## src/rtl/hazard_stall_ctrl.sv

```systemverilog
// Hazard detection and stall sequencing for the ID stage of the 5-stage RV32 pipeline.
// Also drives the branch-compare forwarding selects and keeps a saturating stall-cycle counter.
//
// state    | meaning
// ---------+-------------------------------------------------------------
// ST_RUN   | normal issue; hazards are checked and may start a stall
// ST_STALL | stall sequence in progress; r_cnt stall cycles remain
module hazard_stall_ctrl #(
   parameter int REG_AW    = 5,
   parameter int LU_STALLS = 1,
   parameter int AB_STALLS = 1,
   parameter int LB_STALLS = 2,
   parameter int CNT_W     = 16
) (
   input  logic              clk,
   input  logic              reset,
   input  logic [REG_AW-1:0] if_id_rs1,
   input  logic [REG_AW-1:0] if_id_rs2,
   input  logic              if_id_use_rs1,
   input  logic              if_id_use_rs2,
   input  logic              branch,
   input  logic              branch_taken,
   input  logic [REG_AW-1:0] id_ex_rd,
   input  logic              id_ex_mem_read,
   input  logic              id_ex_reg_write,
   input  logic [REG_AW-1:0] ex_mem_rd,
   input  logic              ex_mem_mem_read,
   input  logic              ex_mem_reg_write,
   input  logic [REG_AW-1:0] mem_wb_rd,
   input  logic              mem_wb_reg_write,
   input  logic              kill,
   output logic              pc_write,
   output logic              if_id_write,
   output logic              id_ex_bubble,
   output logic              if_id_flush,
   output logic [1:0]        rs1_fwd_sel,
   output logic [1:0]        rs2_fwd_sel,
   output logic [CNT_W-1:0]  stall_cycles
);

   typedef enum logic {
      ST_RUN   = 1'b0,
      ST_STALL = 1'b1
   } state_t;

   localparam logic [1:0]       LU_N    = 2'(LU_STALLS);
   localparam logic [1:0]       AB_N    = 2'(AB_STALLS);
   localparam logic [1:0]       LB_N    = 2'(LB_STALLS);
   localparam logic [1:0]       LM_N    = 2'(LB_STALLS - 1);
   localparam logic [REG_AW-1:0] REG_X0 = '0;
   localparam logic [CNT_W-1:0] CNT_ONE = CNT_W'(1);
   localparam logic [CNT_W-1:0] CNT_MAX = '1;

   state_t            r_state;
   state_t            w_state_nxt;
   logic [1:0]        r_cnt;
   logic [1:0]        w_cnt_nxt;
   logic [CNT_W-1:0]  r_stall_cycles;

   logic              w_id_ex_hit;
   logic              w_ex_mem_hit;
   logic [1:0]        w_haz_n;
   logic              w_stall;
   logic [1:0]        w_rs1_fwd;
   logic [1:0]        w_rs2_fwd;

   function automatic logic f_match(input logic [REG_AW-1:0] rd,
                                    input logic [REG_AW-1:0] rs,
                                    input logic              use_src);
      return use_src && (rd != REG_X0) && (rd == rs);
   endfunction

   function automatic logic [1:0] f_fwd(input logic [REG_AW-1:0] rs,
                                        input logic              use_src);
      logic [1:0] sel;
      sel = 2'b00;
      if (branch) begin
         if (ex_mem_reg_write && !ex_mem_mem_read && f_match(ex_mem_rd, rs, use_src))
            sel = 2'b01;
         else if (mem_wb_reg_write && f_match(mem_wb_rd, rs, use_src))
            sel = 2'b10;
      end
      return sel;
   endfunction

   assign w_id_ex_hit  = f_match(id_ex_rd, if_id_rs1, if_id_use_rs1)
                       | f_match(id_ex_rd, if_id_rs2, if_id_use_rs2);
   assign w_ex_mem_hit = f_match(ex_mem_rd, if_id_rs1, if_id_use_rs1)
                       | f_match(ex_mem_rd, if_id_rs2, if_id_use_rs2);

   assign w_rs1_fwd = f_fwd(if_id_rs1, if_id_use_rs1);
   assign w_rs2_fwd = f_fwd(if_id_rs2, if_id_use_rs2);

   // Stall length of the highest-priority hazard; 0 means no stall.
   always_comb begin
      w_haz_n = 2'd0;
      if (branch && id_ex_mem_read && id_ex_reg_write && w_id_ex_hit)
         w_haz_n = LB_N;
      else if (branch && !id_ex_mem_read && id_ex_reg_write && w_id_ex_hit)
         w_haz_n = AB_N;
      else if (branch && ex_mem_mem_read && ex_mem_reg_write && w_ex_mem_hit)
         w_haz_n = LM_N;
      else if (!branch && id_ex_mem_read && id_ex_reg_write && w_id_ex_hit)
         w_haz_n = LU_N;
   end

   assign w_stall = !reset && !kill &&
                    ((r_state == ST_STALL) || (w_haz_n != 2'd0));

   always_ff @(posedge clk) begin
      if (reset) begin
         r_state        <= ST_RUN;
         r_cnt          <= 2'd0;
         r_stall_cycles <= '0;
      end else begin
         r_state <= w_state_nxt;
         r_cnt   <= w_cnt_nxt;
         if (w_stall && (r_stall_cycles != CNT_MAX))
            r_stall_cycles <= r_stall_cycles + CNT_ONE;
      end
   end

   always_comb begin
      w_state_nxt = r_state;
      w_cnt_nxt   = r_cnt;
      if (kill) begin
         w_state_nxt = ST_RUN;
         w_cnt_nxt   = 2'd0;
      end else begin
         case (r_state)
            ST_RUN: begin
               if (w_haz_n > 2'd1) begin
                  w_state_nxt = ST_STALL;
                  w_cnt_nxt   = w_haz_n - 2'd1;
               end else begin
                  w_state_nxt = ST_RUN;
                  w_cnt_nxt   = 2'd0;
               end
            end
            ST_STALL: begin
               if (r_cnt <= 2'd1) begin
                  w_state_nxt = ST_RUN;
                  w_cnt_nxt   = 2'd0;
               end else begin
                  w_cnt_nxt = r_cnt - 2'd1;
               end
            end
            default: begin
               w_state_nxt = ST_RUN;
               w_cnt_nxt   = 2'd0;
            end
         endcase
      end
   end

   always_comb begin
      pc_write     = 1'b1;
      if_id_write  = 1'b1;
      id_ex_bubble = 1'b0;
      if_id_flush  = 1'b0;
      rs1_fwd_sel  = 2'b00;
      rs2_fwd_sel  = 2'b00;
      if (reset) begin
         pc_write = 1'b1;
      end else if (kill) begin
         id_ex_bubble = 1'b1;
         if_id_flush  = 1'b1;
         rs1_fwd_sel  = w_rs1_fwd;
         rs2_fwd_sel  = w_rs2_fwd;
      end else if (w_stall) begin
         pc_write     = 1'b0;
         if_id_write  = 1'b0;
         id_ex_bubble = 1'b1;
      end else begin
         if_id_flush = branch && branch_taken;
         rs1_fwd_sel = w_rs1_fwd;
         rs2_fwd_sel = w_rs2_fwd;
      end
   end

   assign stall_cycles = r_stall_cycles;

endmodule

```

## config.mk

```make
export PLATFORM = ihp-sg13g2
export DESIGN_NAME = hazard_stall_ctrl
export DESIGN_NICKNAME = d
export VERILOG_FILES = /design/src/rtl/hazard_stall_ctrl.sv
export SDC_FILE = /design/constraint.sdc
export NUM_CORES = 1
export LEC_CHECK = 0
export BUFFER_PORTS_ARGS = -buffer_cell sg13g2_buf_4
export CAP_MARGIN = 20
export CORE_MARGIN = 25
export CORE_UTILIZATION = 40
export DETAILED_ROUTE_END_ITERATION = 8
export GPL_ROUTABILITY_DRIVEN = 0
export HOLD_SLACK_MARGIN = 0.1
export PLACE_DENSITY = 0.64
export SKIP_CTS_REPAIR_TIMING = 1
export SLEW_MARGIN = 30
export SYNTH_ARGS = -nofsm -noshare
export SYNTH_HDL_FRONTEND = slang
export SYNTH_SLANG_ARGS = --single-unit
```

## constraint.sdc

```tcl
create_clock -name clk -period 1.9 [get_ports clk]
set_input_delay 0.38 -clock clk [delete_from_list [all_inputs] [get_ports clk]]
set_output_delay 0.38 -clock clk [all_outputs]
set_load 0.01 [all_outputs]
```

==> flow_metrics.py, run 1 <==
metrics = {
    "synth": {
        "synth_seq_cells": 19,
        "yosysUniqueCellTypes": 28,
        "synthXorXnorAreaFrac_pct": 16.49,
        "synth-simple-area-share_pct": 30.65,
        "synth_compound_area_share_pct": 10.90,
        "postSynthAreaPerCell_um2": 14.75,
        "yosys_warnings": 1,
        "synth_area_um2": 2729,
        "synth_comb_area_leader": "simple AND/OR/NAND/NOR gates",
        "syn_inst": 185,
        "post_synth_mux_area_share_pct": 2.660,
        "synth-seq-area-share_pct": 34.11,
    },
    "cells_and_area": {
        "final_common_cell": "buf_4",
        "multiInputGateArea_um2": 1682,
        "fin_nets": 312,
        "num_antenna_cells": 0,
        "instances_no_fill": 274,
        "layout_common_cells": "buf_4 (65), xor2_1 (22), dfrbpq_1 (19), tiehi (19), o21ai_1 (16)",
        "seqCellArea_um2": 930.8,
        "syn2layout_area_growth_pct": 41.29,
        "final_layout_size_suffix_gt1_share_pct": 28.47,
        "fillers": 391,
    },
    "clock_tree": {
        "htreeDepth": 2,
        "clock-sinks": 19,
        "clkLatencyLatePin_ps": 180,
        "clkSlewWorstSetupHoldPaths_ps": 40,
        "cts_buffer_depth": 2,
        "cts-root-buf": "buf_4",
        "cts_tree": "built",
        "cts_made_buffers": 5,
    },
    "die": {
        "die_height_um": 132.6,
        "dieArea_um2": 17580,
        "die_x_um": 132.6,
        "start_util_pct": 41.88,
        "rows": 21,
        "n_tap_cell": 0,
        "fp.coreArea_um2": 6516,
        "io_pins": 61,
    },
    "timing": {
        "rsz0062_at_grt": "true",
        "slew_headroom_pct": 92.02,
        "final.setup.tns_ps": 0,
        "fin_crit_sh_pct": 93.05,
        "drv_slew": 0,
        "timing.final.ws_setup_ps": 132.0,
        "clock_skew_ps": 1.509,
        "hold_ws_ps": 277.7,
        "max_freq_ghz": 0.5656,
        "worstMarginPinSlew_ps": 200.0,
        "drv_fanout": 0,
        "hold_viol": 0,
        "finalSetupViolCount": 0,
        "period_minus_slack_ps": 1768,
    },
    "power": {
        "leakagePower_nw": 185.0,
        "power_density_nw_per_um2": 220.9,
        "peakVddDrop_mv": 1.707,
    },
    "detailed_routing": {
        "wire_per_inst_um": 23.81,
        "drc_errors": 0,
        "vias": 1487,
        "wl_mm": 6.525,
        "vias_per_cell": 5.427,
        "drtAntennaViolNets": 0,
        "dr.pass1.iters": 4,
        "drt-initial-drc-count": 69,
    },
    "global_routing": {
        "grt_max_degree": 9,
        "overflow": 0,
        "grt_usage_pct": 5.279,
        "antenna_found_initial": 0,
        "grt_pass1_wl_mm": 10.45,
        "grt_pass1_vias": 1662,
    },
    "hold_path": {
        "hp-class": "flip-flop to flip-flop",
        "hold_path_depth": 2,
        "hold_start": "r_cnt[0]$_SDFF_PP0_",
        "min_to": "r_cnt[1]$_SDFF_PP0_",
    },
    "placement": {
        "post-place-ws_ps": 75.96,
        "port_buffers": 60,
        "dp.cells": 268,
        "dpl.hpwl_mm": 5.680,
    },
    "critical_path": {
        "setup.worst_path.start_class": "primary input",
        "r2r_end": "stall_cycles[13]$_SDFFE_PP0P_",
        "crit_type": "primary input to output port",
        "reg2reg_slack_ps": 450,
        "r2r_cells": 9,
        "cp_data_required_time_ps": 1520,
        "end_kind": "output port",
        "critPathMaxFanout": 5,
        "crit_slowest_cell": "nor4_2",
        "path_cells": "buf_4 > xor2_1 > nor4_2 > a22oi_1 > o21ai_1 > nor2_2 > o21ai_1 > nor2_1 > buf_4",
        "cpPeakStageDelay_ps": 160,
        "worstPathArrival_ps": 1390,
        "cp_top_family": "compound AO/OA/AOI/OAI gates",
        "cp.buffers_inverters": 2,
        "r2r-start": "stall_cycles[1]$_SDFFE_PP0P_",
    },
    "run": {
        "max_cap_violations": 0,
    },
    "status": {
        "status": "complete, no violations",
    },
}
sequential cells by signal, summed over array words and instances (netlist names):
signal	count
stall_cycles	16
r_state	1
r_cnt	2
Yosys cell counts (all sizes together):
cell type  instances  area [µm²]
xor2              22       319.3
dfrbpq            19       930.8
o21ai             16       145.2
nor2              14       101.6
nor3              13       147.0
a21oi             12       130.6
inv               11       59.88
xnor2              9       130.6
nand4              8       87.09
or3                8       101.6
nor4               7       87.09
and2               6       54.43
buf                6       74.39
nand2              6       43.55
nand3              6       54.43
nand2b             5       45.36
nor2b              5       45.36
mux2               4       72.58
a22oi              2       21.70
and3               2       25.40
and4               2       29.03
or4                1       14.52
tiehi              1       7.258
tightest hold or removal path, cell delays in order (launching register included):
cell and delay [ps]:
dfrbpq_1 170, inv_1 40, nor3_1 40
final cells by class:
cell class | count | area share, %
repair buffers | 71 | 25.08
inverters | 11 | 1.553
clock buffers | 5 | 1.882
tie cells | 19 | 3.576
flip-flops and latches | 19 | 24.14
multi-input cells | 148 | 43.62
clock inverters | 1 | 0.1412
per-stage QoR:
stage	area (µm²)	util, %	power (mW)
finish	3856	59.18	0.8518
global route	3856	59.18	0.8878
CTS	3830	58.79	0.8563
detailed placement	3752	57.59	0.6708
global placement	3752	57.59	0.6713
floorplan	2859	-	0.6004
worst max-delay path by stage:
| stage | start | to | slack [ps] | depth (start not counted) |
|---|---|---|---|---|
| 5_1_grt | if_id_rs1[3] | rs2_fwd_sel[1] | -2 | 9 |
| 4_1_cts | id_ex_rd[2] | if_id_flush | 70 | 8 |
| 3_5_place_dp | id_ex_rd[2] | rs2_fwd_sel[0] | 80 | 8 |
| 6_report | if_id_rs1[3] | rs2_fwd_sel[1] | 130 | 9 |
| 3_3_place_gp | id_ex_rd[2] | rs2_fwd_sel[0] | 60 | 8 |
| 2_1_floorplan | if_id_rs1[4] | rs1_fwd_sel[1] | 300 | 7 |
power by group:
group / internal, mW / total [mW] / switching (mW)
sequential: 0.540 / 0.541 / 0.000137
combinational: 0.0695 / 0.127 / 0.0577
clock: 0.0981 / 0.184 / 0.0859
metal layers:
metal   wire (µm)  track usage (%)  share of wire, %  up-vias
Metal1          -                -                 -      820
Metal4         26                0              0.40        0
Metal3       3002            8.901                46        8
Metal2       3496            12.61                54      659
Metal5          0                0                 0        -
cell families (layout without fill, tap and decap cells):
kind of cell    count (synthesis)  after routing
flops                          19             19
buf+inv                        17             88
other cells                     1             19
xor+xnor                       31             31
compound gates                 30             30
mux                             4              4
simple gates                   83             83
Power figures use the tool's default switching activity.
==> run 2, diff against run 1 <==
- MAX_ROUTING_LAYER: not set -> Metal4
==> run 2 against run 1 <==
Register-to-register slack about the same. Worst setup slack gained 8.9 ps. Fmax up 0.51%. Non-clock buffer count unchanged. Largest power group unchanged. Count of clock-buffer cells in the layout is the same. Highest routed layer unchanged. Hold slack barely moved.
==> flow_metrics.py, run 2 (synthesized netlist as in run 1, its figures left out) <==
metrics = {
    "status": {
        "status": "complete, no violations",
    },
    "hold_path": {
        "hp-class": "flip-flop to flip-flop",
        "hold_path_depth": 2,
        "hold_start": "r_cnt[0]$_SDFF_PP0_",
        "min_to": "r_cnt[1]$_SDFF_PP0_",
    },
    "clock_tree": {
        "cts_tree": "built",
        "cts_buffer_depth": 2,
        "clkLatencyLatePin_ps": 190,
        "htreeDepth": 2,
        "cts_made_buffers": 5,
        "cts-root-buf": "buf_4",
        "clock-sinks": 19,
        "clkSlewWorstSetupHoldPaths_ps": 40,
    },
    "detailed_routing": {
        "vias_per_cell": 5.442,
        "drtAntennaViolNets": 0,
        "drc_errors": 0,
        "dr.pass1.iters": 4,
        "drt-initial-drc-count": 73,
        "wire_per_inst_um": 23.85,
        "vias": 1491,
        "wl_mm": 6.535,
    },
    "timing": {
        "hold_viol": 0,
        "period_minus_slack_ps": 1759,
        "drv_fanout": 0,
        "finalSetupViolCount": 0,
        "clock_skew_ps": 1.865,
        "max_freq_ghz": 0.5685,
        "fin_crit_sh_pct": 92.58,
        "final.setup.tns_ps": 0,
        "drv_slew": 0,
        "slew_headroom_pct": 92.12,
        "worstMarginPinSlew_ps": 197.7,
    },
    "placement": {
        "port_buffers": 60,
        "dpl.hpwl_mm": 5.680,
        "placed_area_um2": 3752,
        "dp.cells": 268,
    },
    "die": {
        "die_height_um": 132.6,
        "start_util_pct": 41.88,
        "die_x_um": 132.6,
        "io_pins": 61,
        "fp.coreArea_um2": 6516,
        "n_tap_cell": 0,
        "dieArea_um2": 17580,
        "rows": 21,
    },
    "run": {
        "max_cap_violations": 0,
    },
    "power": {
        "clock_power_share_pct": 21.7,
        "p_sw_mw": 0.1454,
        "pwr-share-comb_pct": 14.9,
        "power_density_nw_per_um2": 221.4,
        "leakagePower_nw": 185.0,
        "peakVddDrop_mv": 1.712,
        "seqPwrFrac_pct": 63.3,
        "p_int_mw": 0.7080,
        "p_sw_share_pct": 17.03,
    },
    "cells_and_area": {
        "layout_common_cells": "buf_4 (65), xor2_1 (22), dfrbpq_1 (19), tiehi (19), o21ai_1 (16)",
        "stdcell_area_um2": 3856,
        "finalCoreUtilization_pct": 59.18,
        "final_layout_size_suffix_gt1_share_pct": 28.47,
        "largest_reg_flops": 16,
        "instances_no_fill": 274,
        "fin_nets": 312,
        "final_common_cell": "buf_4",
        "syn2layout_area_growth_pct": 41.29,
        "num_antenna_cells": 0,
    },
    "critical_path": {
        "cp_data_required_time_ps": 1520,
        "r2r_end": "stall_cycles[13]$_SDFFE_PP0P_",
        "startpoint": "if_id_rs1[3]",
        "crit_type": "primary input to output port",
        "r2r-start": "stall_cycles[1]$_SDFFE_PP0P_",
        "setup.worst_path.start_class": "primary input",
        "r2r_cells": 9,
        "end_kind": "output port",
        "critPathMaxFanout": 5,
        "worstPathArrival_ps": 1380,
        "reg2reg_slack_ps": 450,
    },
    "global_routing": {
        "grt_pass1_vias": 1661,
        "grt_usage_pct": 7.342,
        "overflow": 0,
        "grt_max_degree": 9,
        "antenna_found_initial": 0,
        "grt_pass1_wl_mm": 10.52,
    },
}
[run 2: critical path, cell delays in order]
cell and delay, ps:
buf_4 70, xor2_1 110, nor4_2 160, a22oi_1 110, o21ai_1 150, nor2_2 90
o21ai_1 150, nor2_1 70, buf_4 90
[run 2: worst max-delay path by stage]
stage                     slack (ps)  cells past startpoint              to
after floorplan                  300                      7  rs1_fwd_sel[1]
after global placement            60                      8  rs2_fwd_sel[0]
after detailed placement          80                      8  rs2_fwd_sel[0]
after CTS                         70                      8     if_id_flush
after global routing            -0.4                      9  rs2_fwd_sel[1]
final                            140                      9  rs2_fwd_sel[1]
[run 2: layout make-up]
class / instances / area [µm²]
Timing Repair Buffer: 71 / 967.1
Sequential cell: 19 / 930.8
Multi-Input combinational cell: 148 / 1682
Clock buffer: 5 / 72.58
Inverter: 11 / 59.88
Tie cell: 19 / 137.9
Clock inverter: 1 / 5.443
Fill cell: 391 / 2660
[run 2: power by group through the flow]
stage | Combinational, mW | Clock [mW] | Sequential [mW]
2_1_floorplan | 0.0536 | 0 | 0.547
5_1_grt | 0.140 | 0.209 | 0.540
6_report | 0.128 | 0.186 | 0.540
3_5_place_dp | 0.124 | 0 | 0.547
3_3_place_gp | 0.124 | 0 | 0.547
4_1_cts | 0.124 | 0.192 | 0.540
[run 2: layer usage]
layer / wire length [µm] / track usage, % / vias to the layer above / part of all wire (%)
Metal5: 0 / - / - / 0
Metal3: 2990 / 9.021 / 16 / 46
Metal1: - / - / 818 / -
Metal2: 3516 / 12.51 / 657 / 54
Metal4: 28 / 0 / 0 / 0.43
[run 2: stage by stage]
stage                     hold WS (ps)  power [mW]  worst slack, ps
after detailed placement         266.6      0.6708            75.96
after CTS                        278.4      0.8563            65.58
final                            277.7      0.8536            140.9
after floorplan                  258.4      0.6004            297.3
after global placement           273.7      0.6713            59.85
after global routing             300.6      0.8880          -0.3823
